--- config.mk ---
export PLATFORM = asap7
export DESIGN_NAME = exec_mc
export DESIGN_NICKNAME = d
export VERILOG_FILES = /design/src/rtl/exec_mc_pkg.sv /design/src/rtl/exec_shifter.sv /design/src/rtl/exec_mc.sv
export SDC_FILE = /design/constraint.sdc
export NUM_CORES = 2
export LEC_CHECK = 0
export ABC_AREA = 0
export BUFFER_PORTS_ARGS = -buffer_cell BUFx2_ASAP7_75t_R
export CORE_ASPECT_RATIO = 1.2
export CORE_MARGIN = 1
export CORE_UTILIZATION = 35
export CORNER = WC
export CTS_CLUSTER_SIZE = 24
export DETAILED_ROUTE_END_ITERATION = 10
export SLEW_MARGIN = 0
export SYNTH_ARGS = -nofsm -noshare
export SYNTH_HDL_FRONTEND = slang
export SYNTH_SLANG_ARGS = --single-unit
export TNS_END_PERCENT = 50
--- constraint.sdc ---
# times in ps, capacitances in fF
create_clock -name clk_i -period 2010 [get_ports clk_i]
set_clock_uncertainty 10 [all_clocks]
set_input_delay 402 -clock clk_i [delete_from_list [all_inputs] [get_ports clk_i]]
set_output_delay 402 -clock clk_i [all_outputs]
set_load 10 [all_outputs]
--- src/rtl/exec_mc_pkg.sv ---
// Shared types and constants for the exec_mc execute stage.
package exec_mc_pkg;

  // Execute-stage sequencing states.
  typedef enum logic {
    EXEC_RUN   = 1'b0,
    EXEC_SHIFT = 1'b1
  } exec_state_e;

  // Register-file sign/zero-extension codes passed through to writeback.
  localparam logic [2:0] XRS_NONE = 3'd0;
  localparam logic [2:0] XRS_S8   = 3'd1;
  localparam logic [2:0] XRS_S16  = 3'd2;
  localparam logic [2:0] XRS_S32  = 3'd3;
  localparam logic [2:0] XRS_S64  = 3'd4;
  localparam logic [2:0] XRS_U8   = 3'd5;
  localparam logic [2:0] XRS_U16  = 3'd6;
  localparam logic [2:0] XRS_U32  = 3'd7;

  // Width of a shift amount for a given datapath width.
  function automatic int unsigned shamt_width(input int unsigned xlen);
    return $clog2(xlen);
  endfunction

endpackage

--- src/rtl/exec_shifter.sv ---
// Iterative barrel shifter: moves at most SHIFT_STEP positions per clock.
// res_c_o is the value after the current step, so the owner can capture the
// finished result on the same edge that performs the last step.
module exec_shifter
  import exec_mc_pkg::*;
#(
  parameter int unsigned XLEN       = 64,
  parameter int unsigned SHIFT_STEP = 8
) (
  input  logic                     clk_i,
  input  logic                     reset_i,
  input  logic                     load_i,
  input  logic [XLEN-1:0]          value_i,
  input  logic [$clog2(XLEN)-1:0]  shamt_i,
  input  logic                     left_i,
  input  logic                     arith_i,
  output logic [XLEN-1:0]          res_c_o,
  output logic                     last_c_o
);

  localparam int unsigned SHW = shamt_width(XLEN);
  localparam int unsigned CW  = SHW + 1;

  logic [XLEN-1:0] value_q;
  logic [XLEN-1:0] value_d;
  logic [SHW-1:0]  rem_q;
  logic [SHW-1:0]  rem_d;
  logic            left_q;
  logic            arith_q;
  logic [CW-1:0]   step_c;

  // Step size and next value/remaining count for one shift iteration.
  always_comb begin
    step_c = (CW'(rem_q) > CW'(SHIFT_STEP)) ? CW'(SHIFT_STEP) : CW'(rem_q);
    if (left_q) begin
      value_d = value_q << step_c;
    end else if (arith_q) begin
      value_d = $unsigned($signed(value_q) >>> step_c);
    end else begin
      value_d = value_q >> step_c;
    end
    rem_d = rem_q - SHW'(step_c);
  end

  assign res_c_o  = value_d;
  assign last_c_o = (CW'(rem_q) <= CW'(SHIFT_STEP));

  // Load a new operation or advance the one in flight; idles harmlessly at rem 0.
  always_ff @(posedge clk_i) begin
    if (!reset_i) begin
      value_q <= '0;
      rem_q   <= '0;
      left_q  <= 1'b0;
      arith_q <= 1'b0;
    end else if (load_i) begin
      value_q <= value_i;
      rem_q   <= shamt_i;
      left_q  <= left_i;
      arith_q <= arith_i;
    end else begin
      value_q <= value_d;
      rem_q   <= rem_d;
    end
  end

endmodule

--- src/rtl/exec_mc.sv ---
// Execute stage: single-cycle ALU plus iterative shifter behind a valid/ready
// handshake, with registered result and passthrough memory/writeback controls.
module exec_mc
  import exec_mc_pkg::*;
#(
  parameter int unsigned XLEN       = 64,
  parameter int unsigned SHIFT_STEP = 8
) (
  input  logic            clk_i,
  input  logic            reset_i,
  input  logic            valid_i,
  output logic            ready_o,
  input  logic [XLEN-1:0] inpa_i,
  input  logic [XLEN-1:0] inpb_i,
  input  logic            invB_i,
  input  logic            cflag_i,
  input  logic            lsh_en_i,
  input  logic            rsh_en_i,
  input  logic            sra_i,
  input  logic            wordop_i,
  input  logic            sum_en_i,
  input  logic            and_en_i,
  input  logic            xor_en_i,
  input  logic            ltu_en_i,
  input  logic            lts_en_i,
  input  logic [4:0]      rd_i,
  input  logic            we_i,
  input  logic            nomem_i,
  input  logic            mem_i,
  input  logic [XLEN-1:0] dat_i,
  input  logic [2:0]      xrs_rwe_i,
  input  logic            busy_i,
  output logic            valid_o,
  output logic [4:0]      rd_o,
  output logic [XLEN-1:0] addr_o,
  output logic            we_o,
  output logic            nomem_o,
  output logic            mem_o,
  output logic [XLEN-1:0] dat_o,
  output logic [2:0]      xrs_rwe_o
);

  localparam int unsigned    SHW      = shamt_width(XLEN);
  localparam logic           HAS_WORD = 1'(XLEN == 64);
  localparam logic [XLEN-1:0] HI_MASK = ~XLEN'(32'hFFFF_FFFF);

  // Sign-extend from bit 31 (identity when XLEN is 32).
  function automatic logic [XLEN-1:0] sext32(input logic [XLEN-1:0] x);
    return x[31] ? (x | HI_MASK) : (x & ~HI_MASK);
  endfunction

  // Zero the bits above 31 (identity when XLEN is 32).
  function automatic logic [XLEN-1:0] zext32(input logic [XLEN-1:0] x);
    return x & ~HI_MASK;
  endfunction

  exec_state_e state_q;

  logic            valid_q;
  logic [4:0]      rd_q;
  logic [XLEN-1:0] addr_q;
  logic            we_q;
  logic            nomem_q;
  logic            mem_q;
  logic [XLEN-1:0] dat_q;
  logic [2:0]      xrs_q;

  // Controls captured at shift accept, released when the shift finishes.
  logic [4:0]      pend_rd_q;
  logic            pend_we_q;
  logic            pend_nomem_q;
  logic            pend_mem_q;
  logic [XLEN-1:0] pend_dat_q;
  logic [2:0]      pend_xrs_q;
  logic            pend_word_q;

  logic            word_c;
  logic [XLEN-1:0] a_c;
  logic [XLEN-1:0] b_c;
  logic [XLEN-1:0] sum_c;
  logic            ltu_c;
  logic            lts_c;
  logic [XLEN-1:0] alu_c;
  logic [XLEN-1:0] alu_res_c;
  logic [SHW-1:0]  shamt_c;
  logic            is_shift_c;
  logic [XLEN-1:0] sh_opnd_c;
  logic [XLEN-1:0] direct_res_c;
  logic [XLEN-1:0] sh_res_c;
  logic            sh_last_c;
  logic [XLEN-1:0] fin_res_c;
  logic            ready_c;
  logic            accept_c;
  logic            load_c;

  // ALU operands, unit results and the OR-combined single-cycle result.
  always_comb begin
    word_c    = HAS_WORD & wordop_i;
    a_c       = word_c ? sext32(inpa_i) : inpa_i;
    b_c       = word_c ? sext32(inpb_i) : inpb_i;
    sum_c     = a_c + (invB_i ? ~b_c : b_c) + XLEN'(cflag_i);
    ltu_c     = (a_c < b_c);
    lts_c     = ($signed(a_c) < $signed(b_c));
    alu_c     = (sum_en_i ? sum_c       : '0)
              | (and_en_i ? (a_c & b_c) : '0)
              | (xor_en_i ? (a_c ^ b_c) : '0)
              | (ltu_en_i ? XLEN'(ltu_c) : '0)
              | (lts_en_i ? XLEN'(lts_c) : '0);
    alu_res_c = word_c ? sext32(alu_c) : alu_c;
  end

  // Shift operand prep; word SRA pre-extends so the fill comes from bit 31.
  always_comb begin
    shamt_c    = word_c ? SHW'(inpb_i[4:0]) : inpb_i[SHW-1:0];
    is_shift_c = lsh_en_i | rsh_en_i;
    if (!word_c) begin
      sh_opnd_c = inpa_i;
    end else if (rsh_en_i && sra_i && !lsh_en_i) begin
      sh_opnd_c = sext32(inpa_i);
    end else begin
      sh_opnd_c = zext32(inpa_i);
    end
    direct_res_c = is_shift_c ? (word_c ? sext32(sh_opnd_c) : sh_opnd_c) : alu_res_c;
    fin_res_c    = pend_word_q ? sext32(sh_res_c) : sh_res_c;
  end

  // Handshake: accept only when idle, not stalled and out of reset.
  always_comb begin
    ready_c  = reset_i & (state_q == EXEC_RUN) & ~busy_i;
    accept_c = valid_i & ready_c;
    load_c   = accept_c & is_shift_c & (shamt_c != '0);
  end

  exec_shifter #(
    .XLEN       (XLEN),
    .SHIFT_STEP (SHIFT_STEP)
  ) u_shifter (
    .clk_i    (clk_i),
    .reset_i  (reset_i),
    .load_i   (load_c),
    .value_i  (sh_opnd_c),
    .shamt_i  (shamt_c),
    .left_i   (lsh_en_i),
    .arith_i  (sra_i),
    .res_c_o  (sh_res_c),
    .last_c_o (sh_last_c)
  );

  // Sequencer and output registers; busy_i freezes every output register.
  always_ff @(posedge clk_i) begin
    if (!reset_i) begin
      state_q      <= EXEC_RUN;
      valid_q      <= 1'b0;
      rd_q         <= '0;
      addr_q       <= '0;
      we_q         <= 1'b0;
      nomem_q      <= 1'b0;
      mem_q        <= 1'b0;
      dat_q        <= '0;
      xrs_q        <= '0;
      pend_rd_q    <= '0;
      pend_we_q    <= 1'b0;
      pend_nomem_q <= 1'b0;
      pend_mem_q   <= 1'b0;
      pend_dat_q   <= '0;
      pend_xrs_q   <= '0;
      pend_word_q  <= 1'b0;
    end else begin
      case (state_q)
        EXEC_RUN: begin
          if (load_c) begin
            state_q      <= EXEC_SHIFT;
            valid_q      <= 1'b0;
            pend_rd_q    <= rd_i;
            pend_we_q    <= we_i;
            pend_nomem_q <= nomem_i;
            pend_mem_q   <= mem_i;
            pend_dat_q   <= dat_i;
            pend_xrs_q   <= xrs_rwe_i;
            pend_word_q  <= word_c;
          end else if (accept_c) begin
            valid_q <= 1'b1;
            rd_q    <= rd_i;
            addr_q  <= direct_res_c;
            we_q    <= we_i;
            nomem_q <= nomem_i;
            mem_q   <= mem_i;
            dat_q   <= dat_i;
            xrs_q   <= xrs_rwe_i;
          end else if (!busy_i) begin
            valid_q <= 1'b0;
          end
        end
        EXEC_SHIFT: begin
          if (!busy_i) begin
            if (sh_last_c) begin
              state_q <= EXEC_RUN;
              valid_q <= 1'b1;
              rd_q    <= pend_rd_q;
              addr_q  <= fin_res_c;
              we_q    <= pend_we_q;
              nomem_q <= pend_nomem_q;
              mem_q   <= pend_mem_q;
              dat_q   <= pend_dat_q;
              xrs_q   <= pend_xrs_q;
            end else begin
              valid_q <= 1'b0;
            end
          end
        end
        default: state_q <= EXEC_RUN;
      endcase
    end
  end

  assign ready_o   = ready_c;
  assign valid_o   = valid_q;
  assign rd_o      = rd_q;
  assign addr_o    = addr_q;
  assign we_o      = we_q;
  assign nomem_o   = nomem_q;
  assign mem_o     = mem_q;
  assign dat_o     = dat_q;
  assign xrs_rwe_o = xrs_q;

endmodule

--- asap7_excerpts/config.mk ---
# Some lines of asap7/config.mk
# A value set with ?= is a default, which the design's own settings replace.
export DONT_USE_CELLS          = *x1p*_ASAP7* *xp*_ASAP7*
export DONT_USE_CELLS          += SDF* ICG*
export MIN_ROUTING_LAYER       ?= M2
export MIN_CLK_ROUTING_LAYER   ?= M4
export MAX_ROUTING_LAYER       ?= M7
--- asap7_excerpts/tech.lef ---
# Some lines of asap7/lef/asap7_tech_1x_201209.lef
LAYER M1
  TYPE ROUTING ;
  DIRECTION VERTICAL ;
  PITCH 0.036 ;
  WIDTH 0.018 ;
END M1
LAYER M2
  TYPE ROUTING ;
  DIRECTION HORIZONTAL ;
  WIDTH 0.018 ;
  PITCH 0.045 0.036 ;
END M2
LAYER M3
  TYPE ROUTING ;
  DIRECTION VERTICAL ;
  PITCH 0.036 ;
  WIDTH 0.018 ;
END M3
LAYER M4
  TYPE ROUTING ;
  DIRECTION HORIZONTAL ;
  PITCH 0.048 ;
  WIDTH 0.024 ;
END M4
LAYER M5
  TYPE ROUTING ;
  DIRECTION VERTICAL ;
  PITCH 0.048 ;
  WIDTH 0.024 ;
END M5
LAYER M6
  TYPE ROUTING ;
  DIRECTION HORIZONTAL ;
  PITCH 0.064 ;
  WIDTH 0.032 ;
END M6
LAYER M7
  TYPE ROUTING ;
  DIRECTION VERTICAL ;
  PITCH 0.064 ;
  WIDTH 0.032 ;
  TYPE ROUTING ;
  DIRECTION VERTICAL ;
END M7
# Some lines of asap7/lef/asap7sc7p5t_28_R_1x_220121a.lef
SITE asap7sc7p5t
  CLASS CORE ;
  SIZE 0.054 BY 0.270 ;
END asap7sc7p5t
--- asap7_excerpts/setRC.tcl ---
# Some lines of asap7/setRC.tcl
# Resistance in kohm and capacitance in fF, per um of wire. Final timing uses extracted values instead.
set_layer_rc -layer M2 -resistance 4.62311E-02 -capacitance 1.84542E-01
set_layer_rc -layer M3 -resistance 3.63251E-02 -capacitance 1.53955E-01
set_layer_rc -layer M4 -resistance 2.03083E-02 -capacitance 1.89434E-01
set_layer_rc -layer M5 -resistance 1.93005E-02 -capacitance 1.71593E-01
set_layer_rc -layer M6 -resistance 1.18619E-02 -capacitance 1.76146E-01
set_layer_rc -layer M7 -resistance 1.25311E-02 -capacitance 1.47030E-01
set_wire_rc -signal -resistance 3.23151E-02 -capacitance 1.73323E-01
set_wire_rc -clock -resistance 5.13971E-02 -capacitance 1.44549E-01
--- asap7_excerpts/cells.lib ---
/* Parts of the Liberty data used for synthesis and timing (excerpt, values as in the source).
   Cells: for some kinds of gate, the type with the most total area after synthesis. Some cells of
   the worst setup path after synthesis are included. Delay tables are given for some arcs of that
   path, cut to the rows and columns near its slews and loads. Where several tables fit an arc's
   edges, the slowest sets its delay; tables that set no delay on this path are left out. Further
   tables are examples, with their first few index points only. Units and nominal conditions, the
   same in each file, are given once. Everything else is left out. */
/* asap7/lib/NLDM/asap7sc7p5t_AO_RVT_SS_nldm_211120.lib.gz */
library (asap7sc7p5t_AO_RVT_SS_nldm_211120) {
  delay_model : table_lookup;
  capacitive_load_unit (1,ff);
  leakage_power_unit : "1pW";
  time_unit : "1ps";
  voltage_unit : "1V";
  input_threshold_pct_fall : 50;
  input_threshold_pct_rise : 50;
  nom_temperature : 100;
  nom_voltage : 0.63;
  output_threshold_pct_fall : 50;
  output_threshold_pct_rise : 50;
  slew_lower_threshold_pct_fall : 10;
  slew_lower_threshold_pct_rise : 10;
  slew_upper_threshold_pct_fall : 90;
  slew_upper_threshold_pct_rise : 90;
  operating_conditions (PVT_0P63V_100C) {
    process : 1;
    temperature : 100;
    voltage : 0.63;
  }
  lu_table_template (delay_template_7x7_x1) {
    variable_1 : input_net_transition;
    variable_2 : total_output_net_capacitance;
  }
  cell (AO211x2_ASAP7_75t_R) {
    area : 0.23328;
    pin (Y) {
      direction : output;
      function : "(A1 * A2) + (B) + (C)";
      timing () {
        related_pin : "A2";
        timing_sense : positive_unate;
        timing_type : combinational;
        cell_fall (delay_template_7x7_x1) {
          index_1 ("20, 40");
          index_2 ("1.44, 2.88");
          values ( \
            "39.7331, 45.0265", \
            "43.445, 48.8064" \
          );
        }
      }
    }
    pin (A1) {
      direction : input;
      capacitance : 0.843544;
      rise_capacitance : 0.834482;
      fall_capacitance : 0.843544;
    }
    pin (A2) {
      direction : input;
      capacitance : 0.793978;
      rise_capacitance : 0.789468;
      fall_capacitance : 0.793978;
    }
    pin (B) {
      direction : input;
      capacitance : 0.768002;
      rise_capacitance : 0.759513;
      fall_capacitance : 0.768002;
    }
    pin (C) {
      direction : input;
      capacitance : 0.807729;
      rise_capacitance : 0.807729;
      fall_capacitance : 0.805662;
    }
  }
  cell (AO21x1_ASAP7_75t_R) {
    area : 0.08748;
    leakage_power () {
      value : 1595.57;
    }
    pin (Y) {
      direction : output;
      function : "(A1 * A2) + (B)";
    }
    pin (A1) {
      direction : input;
      capacitance : 0.514506;
      rise_capacitance : 0.514506;
      fall_capacitance : 0.50706;
    }
    pin (A2) {
      direction : input;
      capacitance : 0.528252;
      rise_capacitance : 0.528014;
      fall_capacitance : 0.528252;
    }
    pin (B) {
      direction : input;
      capacitance : 0.529141;
      rise_capacitance : 0.525341;
      fall_capacitance : 0.529141;
    }
  }
}
/* asap7/lib/NLDM/asap7sc7p5t_INVBUF_RVT_SS_nldm_220122.lib.gz */
library (asap7sc7p5t_INVBUF_RVT_SS_nldm_211120) {
  cell (BUFx2_ASAP7_75t_R) {
    area : 0.0729;
    leakage_power () {
      value : 1885.9;
    }
    pin (Y) {
      direction : output;
      function : "A";
    }
    pin (A) {
      direction : input;
      capacitance : 0.5065;
      rise_capacitance : 0.5065;
      fall_capacitance : 0.506375;
    }
  }
}
/* asap7/lib/NLDM/asap7sc7p5t_OA_RVT_SS_nldm_211120.lib.gz */
library (asap7sc7p5t_OA_RVT_SS_nldm_211120) {
  power_lut_template (power_template_7x7_x1) {
    variable_1 : input_transition_time;
    variable_2 : total_output_net_capacitance;
  }
  cell (OA211x2_ASAP7_75t_R) {
    area : 0.11664;
    leakage_power () {
      value : 2244.72;
    }
    pin (Y) {
      direction : output;
      function : "(A1 * B * C) + (A2 * B * C)";
      internal_power () {
        related_pin : "C";
        when : "(!A1 * A2 * B)";
        rise_power (power_template_7x7_x1) {
          index_1 ("5, 10, 20");
          index_2 ("1.44, 2.88");
          values ( \
            "0.144204, 0.147983", \
            "0.143526, 0.147316", \
            "0.142332, 0.146423" \
          );
        }
      }
    }
    pin (A1) {
      direction : input;
      capacitance : 0.452518;
      rise_capacitance : 0.450054;
      fall_capacitance : 0.452518;
    }
    pin (A2) {
      direction : input;
      capacitance : 0.481403;
      rise_capacitance : 0.481403;
      fall_capacitance : 0.480953;
    }
    pin (B) {
      direction : input;
      capacitance : 0.364942;
      rise_capacitance : 0.364942;
      fall_capacitance : 0.359935;
    }
    pin (C) {
      direction : input;
      capacitance : 0.375156;
      rise_capacitance : 0.375156;
      fall_capacitance : 0.368269;
    }
  }
}
/* asap7/lib/NLDM/asap7sc7p5t_SEQ_RVT_SS_nldm_220123.lib */
library (asap7sc7p5t_SEQ_RVT_SS_nldm_220123) {
  power_lut_template (passive_power_template_7x1) {
    variable_1 : input_transition_time;
  }
  cell (DFFHQNx1_ASAP7_75t_R) {
    area : 0.2916;
    leakage_power () {
      value : 3148.24;
    }
    pin (QN) {
      direction : output;
      function : "IQN";
    }
    pin (CLK) {
      direction : input;
      capacitance : 0.446638;
      rise_capacitance : 0.446567;
      fall_capacitance : 0.446638;
      internal_power () {
        when : "(!D * !QN)";
        fall_power (passive_power_template_7x1) {
          index_1 ("5, 10, 20");
          values ( \
            "0.451302, 0.449199, 0.445102" \
          );
        }
      }
    }
    pin (D) {
      direction : input;
      capacitance : 0.524726;
      rise_capacitance : 0.524726;
      fall_capacitance : 0.518657;
    }
    ff (IQN,IQNN) {
      clocked_on : "CLK";
      next_state : "!D";
    }
  }
}
/* asap7/lib/NLDM/asap7sc7p5t_SIMPLE_RVT_SS_nldm_211120.lib.gz */
library (asap7sc7p5t_SIMPLE_RVT_SS_nldm_211120) {
  lu_table_template (delay_template_7x7_x1) {
    variable_1 : input_net_transition;
    variable_2 : total_output_net_capacitance;
  }
  cell (MAJx2_ASAP7_75t_R) {
    area : 0.13122;
    pin (Y) {
      direction : output;
      function : "(A * B) + (A * C) + (B * C)";
      timing () {
        related_pin : "C";
        timing_sense : positive_unate;
        timing_type : combinational;
        when : "(!A * B)";
        cell_fall (delay_template_7x7_x1) {
          index_1 ("40, 80");
          index_2 ("1.44, 2.88");
          values ( \
            "50.9122, 56.3438", \
            "59.708, 65.3224" \
          );
        }
      }
    }
    pin (A) {
      direction : input;
      capacitance : 0.55588;
      rise_capacitance : 0.555594;
      fall_capacitance : 0.55588;
    }
    pin (B) {
      direction : input;
      capacitance : 1.04623;
      rise_capacitance : 1.03783;
      fall_capacitance : 1.04623;
    }
    pin (C) {
      direction : input;
      capacitance : 0.882621;
      rise_capacitance : 0.882621;
      fall_capacitance : 0.880914;
    }
  }
  cell (OR3x1_ASAP7_75t_R) {
    area : 0.08748;
    pin (Y) {
      direction : output;
      function : "(A) + (B) + (C)";
      timing () {
        related_pin : "C";
        timing_sense : positive_unate;
        timing_type : combinational;
        cell_fall (delay_template_7x7_x1) {
          index_1 ("10, 20, 40");
          index_2 ("0.72, 1.44");
          values ( \
            "44.2832, 49.8127", \
            "46.2898, 51.8108", \
            "49.9615, 55.4759" \
          );
        }
      }
    }
    pin (A) {
      direction : input;
      capacitance : 0.549179;
      rise_capacitance : 0.549179;
      fall_capacitance : 0.548439;
    }
    pin (B) {
      direction : input;
      capacitance : 0.510903;
      rise_capacitance : 0.504309;
      fall_capacitance : 0.510903;
    }
    pin (C) {
      direction : input;
      capacitance : 0.511424;
      rise_capacitance : 0.50249;
      fall_capacitance : 0.511424;
    }
  }
  cell (XNOR2x2_ASAP7_75t_R) {
    area : 0.16038;
    pin (Y) {
      direction : output;
      function : "(A * B) + (!A * !B)";
      timing () {
        related_pin : "B";
        timing_sense : negative_unate;
        timing_type : combinational;
        when : "!A";
        cell_fall (delay_template_7x7_x1) {
          index_1 ("40, 80, 160");
          index_2 ("1.44, 2.88, 5.76");
          values ( \
            "61.3654, 66.9726, 76.0082", \
            "69.093, 74.6678, 83.7015", \
            "80.7825, 86.3606, 95.3609" \
          );
        }
      }
    }
    pin (A) {
      direction : input;
      capacitance : 0.902191;
      rise_capacitance : 0.901377;
      fall_capacitance : 0.902191;
    }
    pin (B) {
      direction : input;
      capacitance : 0.858791;
      rise_capacitance : 0.858791;
      fall_capacitance : 0.773648;
    }
  }
}
; ---- Word-level counts from Yosys, hierarchy flattened
; Cells that the tools add are included.
[totals]
regBits = 289
input_bits = 218
output_inout_bits = 141
word_cells = 127
[op_classes]
add_sub_neg = 3
magnitude_cmp = 4
n_eq_ne = 5
shift = 3
muxes = 70
n_bitwise = 15
n_reduce_logical = 7
[ops]
columns = cell, count
row1 = $mux W64, 28
row2 = $pmux W64 S2, 2
row3 = $lt A64 B64 Y1, 2
row4 = $or A64 B1 Y64, 2
row5 = $or A64 B64 Y64, 2
row6 = $add A64 B1 Y64, 1
row7 = $add A64 B64 Y64, 1
row8 = $and A64 B64 Y64, 1
row9 = $not A64 Y64, 1
row10 = $shl A64 B7 Y64, 1
row11 = $shr A64 B7 Y64, 1
row12 = $sshr A64 B7 Y64, 1
row13 = $xor A64 B64 Y64, 1
row14 = $mux W1, 22
row15 = $mux W5, 4
row16 = $mux W6, 3
row17 = $mux W3, 4
row18 = $pmux W1 S2, 5
row19 = $pmux W5 S2, 1
row20 = $gt A6 B4 Y1 const B, 1
row21 = $le A6 B4 Y1 const B, 1
row22 = $ne A2 B2 Y1 const B, 3
row23 = $pmux W3 S2, 1
row24 = $reduce_bool A6 Y1, 1
row25 = other kinds (10), 17

; ---- Depth between registers and ports, before layout
[depth]
depth_word = 17
depth_mapped = 23
ltp_nobuf = 14

; ---- Cells and area by module
; From an unflattened synthesis, not the netlist that was laid out.
[hier_totals]
hier_cells = 4193
hier_area_um2 = 475.585
[by_module_without_submodules]
columns = module, instances, cells_per_inst, area_per_inst_um2
row1 = exec_mc, 1, 3055, 352.253
row2 = exec_shifter, 1, 1138, 123.332

; ---- Worst setup path after synthesis
; OpenSTA, ideal clock, no wires.
[synth_timing]
path_kind = input-to-reg
from = in invB_i
to = reg addr_q[53], in the netlist addr_o[53]
setup_ps = 27.3
arrival_time_ps = 1452.7
required_time_ps = 1972.7
path_slack_ps = 520.0
cell_stages = 23
path_cell_list = BUFx12f > BUFx3 > BUFx3 > BUFx2 > BUFx3 > BUFx2 > BUFx2 > XNOR2x2 > FAx1 > NOR2x1 > MAJx2 > AO221x1 > OA211x2 > AO211x2 > AO31x2 > OR3x1 > NAND3x1 > OA21x2 > BUFx6f > AO21x1 > AO211x2 > OA211x2 > BUFx3
[synth_via]
elab_chain_cells = 14
[synth_lines]
columns = item, line
row1 = "start, declared", exec_mc.sv:15  ; input logic invB_i,
row2 = $mux W64 (*), exec_mc.sv:101  ; sum_c = a_c + (invB_i ? ~b_c : b_c) + XLEN'(cflag_i);
row3 = $add A64 B64 Y64 (*), exec_mc.sv:101
row4 = $add A64 B1 Y64 (*), exec_mc.sv:101
row5 = $mux W64 (*), exec_mc.sv:104  ; alu_c = (sum_en_i ? sum_c : '0)
row6 = $or A64 B64 Y64 (*), exec_mc.sv:105  ; | (and_en_i ? (a_c & b_c) : '0)
row7 = $or A64 B64 Y64 (*), exec_mc.sv:106  ; | (xor_en_i ? (a_c ^ b_c) : '0)
row8 = $or A64 B1 Y64 (*), exec_mc.sv:107  ; | (ltu_en_i ? XLEN'(ltu_c) : '0)
row9 = $or A64 B1 Y64 (*), exec_mc.sv:108  ; | (lts_en_i ? XLEN'(lts_c) : '0);
row10 = $mux W64, exec_mc.sv:49  ; return x[31] ? (x | HI_MASK) : (x & ~HI_MASK);
row11 = $mux W64 (*), exec_mc.sv:109  ; alu_res_c = word_c ? sext32(alu_c) : alu_c;
row12 = $mux W64 (*), exec_mc.sv:123  ; direct_res_c = is_shift_c ? (word_c ? sext32(sh_opnd_c) : sh_opnd_c) : alu_res_c;
row13 = $mux W64 (*), exec_mc.sv:181  ; end else if (accept_c) begin
row14 = $mux W64 (*), exec_mc.sv:171  ; if (load_c) begin
row15 = $pmux W64 S2 (*), exec_mc.sv:169  ; case (state_q)
row16 = "end signal, assigned", exec_mc.sv:184  ; addr_q <= direct_res_c;
row17 = "end signal, assigned", exec_mc.sv:200  ; addr_q <= fin_res_c;
row18 = "end, declared", exec_mc.sv:61  ; logic [XLEN-1:0] addr_q;
; Every way passes the cells marked *; elsewhere a longest branch is shown, timed or not. The select of a mux whose other input is x is not followed.
; A chain may end at the register's enable or synchronous reset.

; ---- Worst setup path after layout
[layout_timing]
from = in invB_i
to = reg addr_q[40], in the netlist addr_o[40]
; The elaborated chain is that of the path after synthesis.

; ---- Use of the excerpt's cells after synthesis
[synth_cell_usage]
columns = cell_type, count, area_um2
row1 = DFFHQNx1, 289, 84.272
row2 = OA211x2, 426, 49.689
row3 = AO21x1, 539, 47.152
row4 = BUFx2, 495, 36.086
row5 = XNOR2x2, 153, 24.538
row6 = OR3x1, 190, 16.621
row7 = MAJx2, 48, 6.299
row8 = AO211x2, 13, 3.033
row9 = types not in the excerpt (42), 2356, 236.298
row10 = all cells, 4509, 503.987

; ---- Cell delays on the worst setup path before layout
; OpenSTA, ideal clock, no wires.
[synth_path_start]
path_kind = input-to-reg
port_arrival_ps = 402.0
[synth_path_arcs]
columns = cell_type, arc, edge_in_out, input_transition_ps, fanout, load_cap_fF, cell_delay_ps, t_out_ps
row1 = BUFx12f, A -> Y, rise -> rise, 0.0, 10, 8.35, 20.8, 422.8
row2 = BUFx3, A -> Y, rise -> rise, 17.1, 10, 6.72, 38.6, 461.4
row3 = BUFx3, A -> Y, rise -> rise, 37.8, 10, 6.61, 45.4, 506.8
row4 = BUFx2, A -> Y, rise -> rise, 37.7, 10, 6.87, 54.5, 561.3
row5 = BUFx3, A -> Y, rise -> rise, 54.2, 10, 7.85, 52.5, 613.7
row6 = BUFx2, A -> Y, rise -> rise, 43.8, 10, 7.70, 58.9, 672.7
row7 = BUFx2, A -> Y, rise -> rise, 60.1, 10, 8.97, 67.3, 740.0
row8 = XNOR2x2, B -> Y, rise -> fall, 69.3, 1, 1.40, 66.9, 806.9
row9 = FAx1, CI -> CON, fall -> rise, 18.9, 4, 4.12, 75.8, 882.6
row10 = NOR2x1, B -> Y, rise -> fall, 145.8, 1, 0.88, 38.7, 921.3
row11 = MAJx2, C -> Y, fall -> fall, 40.1, 1, 0.45, 47.2, 968.5
row12 = AO221x1, C -> Y, fall -> fall, 14.4, 2, 1.25, 50.8, 1019.3
row13 = OA211x2, A2 -> Y, fall -> fall, 24.6, 5, 3.21, 61.0, 1080.3
row14 = AO211x2, A2 -> Y, fall -> fall, 33.5, 4, 2.65, 46.7, 1127.1
row15 = AO31x2, A2 -> Y, fall -> fall, 22.9, 4, 2.42, 36.1, 1163.2
row16 = OR3x1, C -> Y, fall -> fall, 19.0, 1, 1.13, 49.2, 1212.4
row17 = NAND3x1, B -> Y, fall -> rise, 23.3, 3, 2.06, 33.1, 1245.4
row18 = OA21x2, B -> Y, rise -> rise, 49.1, 8, 4.31, 52.9, 1298.3
row19 = BUFx6f, A -> Y, rise -> rise, 39.0, 10, 5.46, 35.7, 1334.0
row20 = AO21x1, B -> Y, rise -> rise, 19.9, 1, 0.76, 25.2, 1359.3
row21 = AO211x2, B -> Y, rise -> rise, 18.5, 1, 0.36, 32.5, 1391.8
row22 = OA211x2, B -> Y, rise -> rise, 13.9, 1, 0.59, 37.4, 1429.2
row23 = BUFx3, A -> Y, rise -> rise, 16.7, 1, 0.52, 23.5, 1452.7
[synth_path_end]
arrival_time_ps = 1452.7
required_time_ps = 1972.7
path_slack_ps = 520.0

==> run summary <==
======================================================================================================
Placement Cell Area                                                                          505 sq um
Period utilisation layout                                                                        62.2%
Hold-fix buffers, CTS                                                                                0
Source of the worst register-to-register timing path                                      u_shifter.rem_q[1]$_SDFF_PN0_
Number of clock sinks                                                                              289
Total congestion overflow after global routing                                                       0
Gate count of the mapped netlist                                                                  4509
Chip Height                                                                                    43.6 um
Die ar.                                                                                     1600 sq um
Classification of the worst setup path                                                    input pin to flop
Vias in the first global route                                                                   36941
Sw Ratio                                                                                         37.1%
Number of antenna diodes                                                                             0
DPL Wire Length                                                                                12.3 mm
Ranking of synthesized cells by area                                                      DFFHQNx1, OA211x2, AO21x1, OA21x2, BUFx2
Worst path arrival time                                                                        1343 ps
Setup repair after global routing missed its margin                                              false
Worst-Margin Slew                                                                               286 ps
Per-cell via count in the routed design                                                           8.97
Final critical path time including I/O delays and setup                                        1250 ps
Routed len/inst                                                                                3.37 um
Buffer levels on the longest clock path                                                              3
Post-synthesis compound-gate area fraction                                                       41.1%
# IOs                                                                                              359
Clock buffer count from CTS                                                                         18
Class of the worst hold path                                                              flop to flop
Simple-gate portion of the synthesized area                                                      23.0%
Post-CTS Resized                                                                                     0
Total chip power                                                                            0.000529 W
Cell chosen for the clock root                                                                   BUFx8
Placer Congestion                                                                                0.645
Area of the core                                                                            1430 sq um
Number of fillers in the final layout                                                             7058
Flops & latches, synth                                                                             289
Worst slack after detailed placement                                                            652 ps
Count of cell types in the netlist                                                                  50
Share of total power in sequential cells                                                         29.6%
Synthesized netlist net count                                                                     4729
Post-route design area                                                                       514 sq um
Routed wire length                                                                             16.1 mm
Sequential share of the synthesized area                                                         16.7%
Number of H-tree levels                                                                              1
Total of warnings raised by yosys                                                                    1
Post-route DRC                                                                                       0
Pins over their slew limit                                                                           0
Finished Core Util                                                                               35.9%
Worst path required time                                                                       2103 ps
Hold wc startpoint                                                                        dat_o[42]$_SDFFE_PN0P_
Worst slew margin relative to its limit                                                          10.6%
Final hold violation count                                                                           0
Fraction of layout cells with a size suffix above 1                                              44.7%
Max IR drop VDD                                                                             0.000570 V
Total Negative Setup Slacks                                                                       0 ps
Worst-path maximum fanout                                                                           55
Maximum Capacitance Violations                                                                       0
First-pass GRT wire length                                                                     23.0 mm
Setup WS post-layout                                                                            760 ps
Overall global routing resource usage                                                            11.5%
Summed instance area of the synthesized netlist                                              504 sq um
Initial standard-cell utilization of the core                                                    35.2%
Cells along the critical path                                                             BUFx6f -> BUFx5 -> BUFx3 -> AND3x1 -> AO21x1 -> AND2x2 -> NAND2x1 -> OR3x1 -> OA211x2 -> NAND3x1 -> OA21x2 -> AO221x1 -> AO221x1 -> OA211x2
Dominant combinational cell family by area after synthesis                                compound AO/OA/AOI/OAI gates
Cell with the largest stage delay on the worst path                                              BUFx3
Syn Area/Cell                                                                              0.112 sq um
Power density over the cells                                                              1030 nW/um^2
Die width                                                                                      36.6 um
Critical path origin                                                                            invB_i
Xor and xnor fraction of the mapped netlist area                                                 7.11%
Run status                                                                                finished clean
Portion of total power attributed to the clock network                                           21.6%
Row count                                                                                          153
Leak Pwr                                                                                       6400 nW
# nets final                                                                                      4610
Async set or reset register ratio after synthesis                                                   0%
Clock latency on the worst-skew pair                                                            139 ps
Switching power summed over all nets                                                        0.000196 W
Crit path capture type                                                                            flop
Clock transition at the register clock pins on the worst setup and hold paths after CTS          24 ps
Count of input and output buffers                                                                  358
Antenna-violating nets left                                                                          0
Pre-Repair DR Iteration Count                                                                        6
Iteration-0 DRC Markers                                                                           1263
Share of total power in combinational logic                                                      48.8%
Clock tree from TritonCTS                                                                         done
Biggest area consumer among synthesized cells                                                 DFFHQNx1
Timing-limited maximum frequency                                                               800 MHz
Fraction of post-synthesis cell area in the top cell type by area                                16.7%
Largest stage delay on the critical path                                                        135 ps
Internal power                                                                              0.000327 W
Adder and majority gate portion of the synthesized area                                          1.33%
Post-CTS setup buffer count                                                                          0
Maximum number of pins on one net before global-route repair                                        95
Setup-violating endpoint count in the final report                                                   0
Via total after detailed routing                                                                 42920
Most common flop cell mapped by yosys                                                         DFFHQNx1
CP startpoint kind                                                                           input pin
Relative area change from synthesis to final layout                                              1.96%
======================================================================================================
## stage by stage
stage	hold WS, ps	instances
floorplan	65.0	4509
global placement	75.1	4753
detailed placement	74.7	4753
CTS	76.2	4785
global route	77.2	4785
finish	74.6	4785
## layout by cell type, fill, tap and decap left out, drive strengths merged, types with 97 or more instances in the layout
cell	n
AND3	146
OA211	426
AO21	539
XNOR2	170
NOR2	99
BUF	439
AOI21	114
AND2	254
INV	279
OA21	382
OR2	140
OR3	191
AOI211	97
DFFHQN	289
NAND2	382
## metal layers
layer	vias up	wire length, um	global-route usage (%)	share of wire, %
M2	23770	5870	26.9	36
M7	-	0	0	0
M4	354	2070	3.63	13
M5	8	514	2.30	3.2
M3	3115	7640	23.0	47
M6	0	19	0.0808	0.12
M1	15673	-	-	-
## state kept, by name, indices dropped and copies added (netlist names), 3 cells and up
register	flops
rd_o	5
pend_xrs_q	3
u_shifter.value_q	64
addr_o	64
u_shifter.rem_q	6
dat_o	64
xrs_rwe_o	3
pend_rd_q	5
pend_dat_q	64
## cells in the mapped netlist (3+ instances only)
master and n:
AO21x1 539, BUFx2 495, OA211x2 426, NAND2x1 382, OA21x2 382, DFFHQNx1 289, INVx1 274, AND2x2 250
OR3x1 190, XNOR2x2 153, AND3x1 146, OR2x2 140, AOI21x1 114, NOR2x1 99, AOI211x1 97, AO221x1 82
OAI21x1 56, XOR2x2 52, MAJx2 48, BUFx3 44, AND4x1 35, AO32x1 31, AO31x2 27, AO22x1 19
XNOR2x1 17, OR4x1 16, AO211x2 13, NAND3x1 13, AOI221x1 12, OAI22x1 10, NOR3x1 8, AOI22x1 7
BUFx4f 7, BUFx6f 5, AND2x4 4, AND5x1 4, OA22x2 3, OA31x2 3
## final cells by class
type	count	area, sq um	share of cell area, %
Sequential cell	289	84.4	16.4
Tap cell	383	11.2	2.17
Multi-Input combinational cell	3392	366	71.2
Inverter	276	12.3	2.40
Timing Repair Buffer	413	31.6	6.15
Clock inverter	6	1.34	0.261
Clock buffer	26	7.19	1.40
## power by group through the flow
stage          Combinational [W]  Sequential [W]  Clock, W
6_report                0.000258        0.000157  0.000114
5_1_grt                 0.000267        0.000157  0.000119
3_3_place_gp            0.000255        0.000161         0
2_1_floorplan           0.000221        0.000159         0
4_1_cts                 0.000256        0.000157  0.000115
3_5_place_dp            0.000256        0.000161         0
## worst max-delay path, delay by kind of cell
kind | cells | cell delay [ps]
AOI/OAI and AO/OA | 6 | 344
and+or+nand+nor | 5 | 248
buffers and inverters | 3 | 302
## cell families after synthesis
| group | count (synthesis) |
|---|---|
| buffers and inverters | 828 |
| adder cells (fa/ha/maj) | 50 |
| AO/OA/AOI/OAI | 1828 |
| flip-flops | 289 |
| XOR/XNOR | 222 |
| AND/OR/NAND/NOR | 1292 |
## worst paths after layout
kind | endpoint | slack (ps) | cells past startpoint
setup / recovery | addr_o[40]$_SDFFE_PN0P_ | 760 | 14
hold / removal | dat_o[42]$_SDFFE_PN0P_ | 75 | 1
setup reg to reg | addr_o[50]$_SDFFE_PN0P_ | 870 | 13
hold reg to reg | dat_o[42]$_SDFFE_PN0P_ | 75 | 1
No activity file was read; power rests on OpenSTA's default activity.
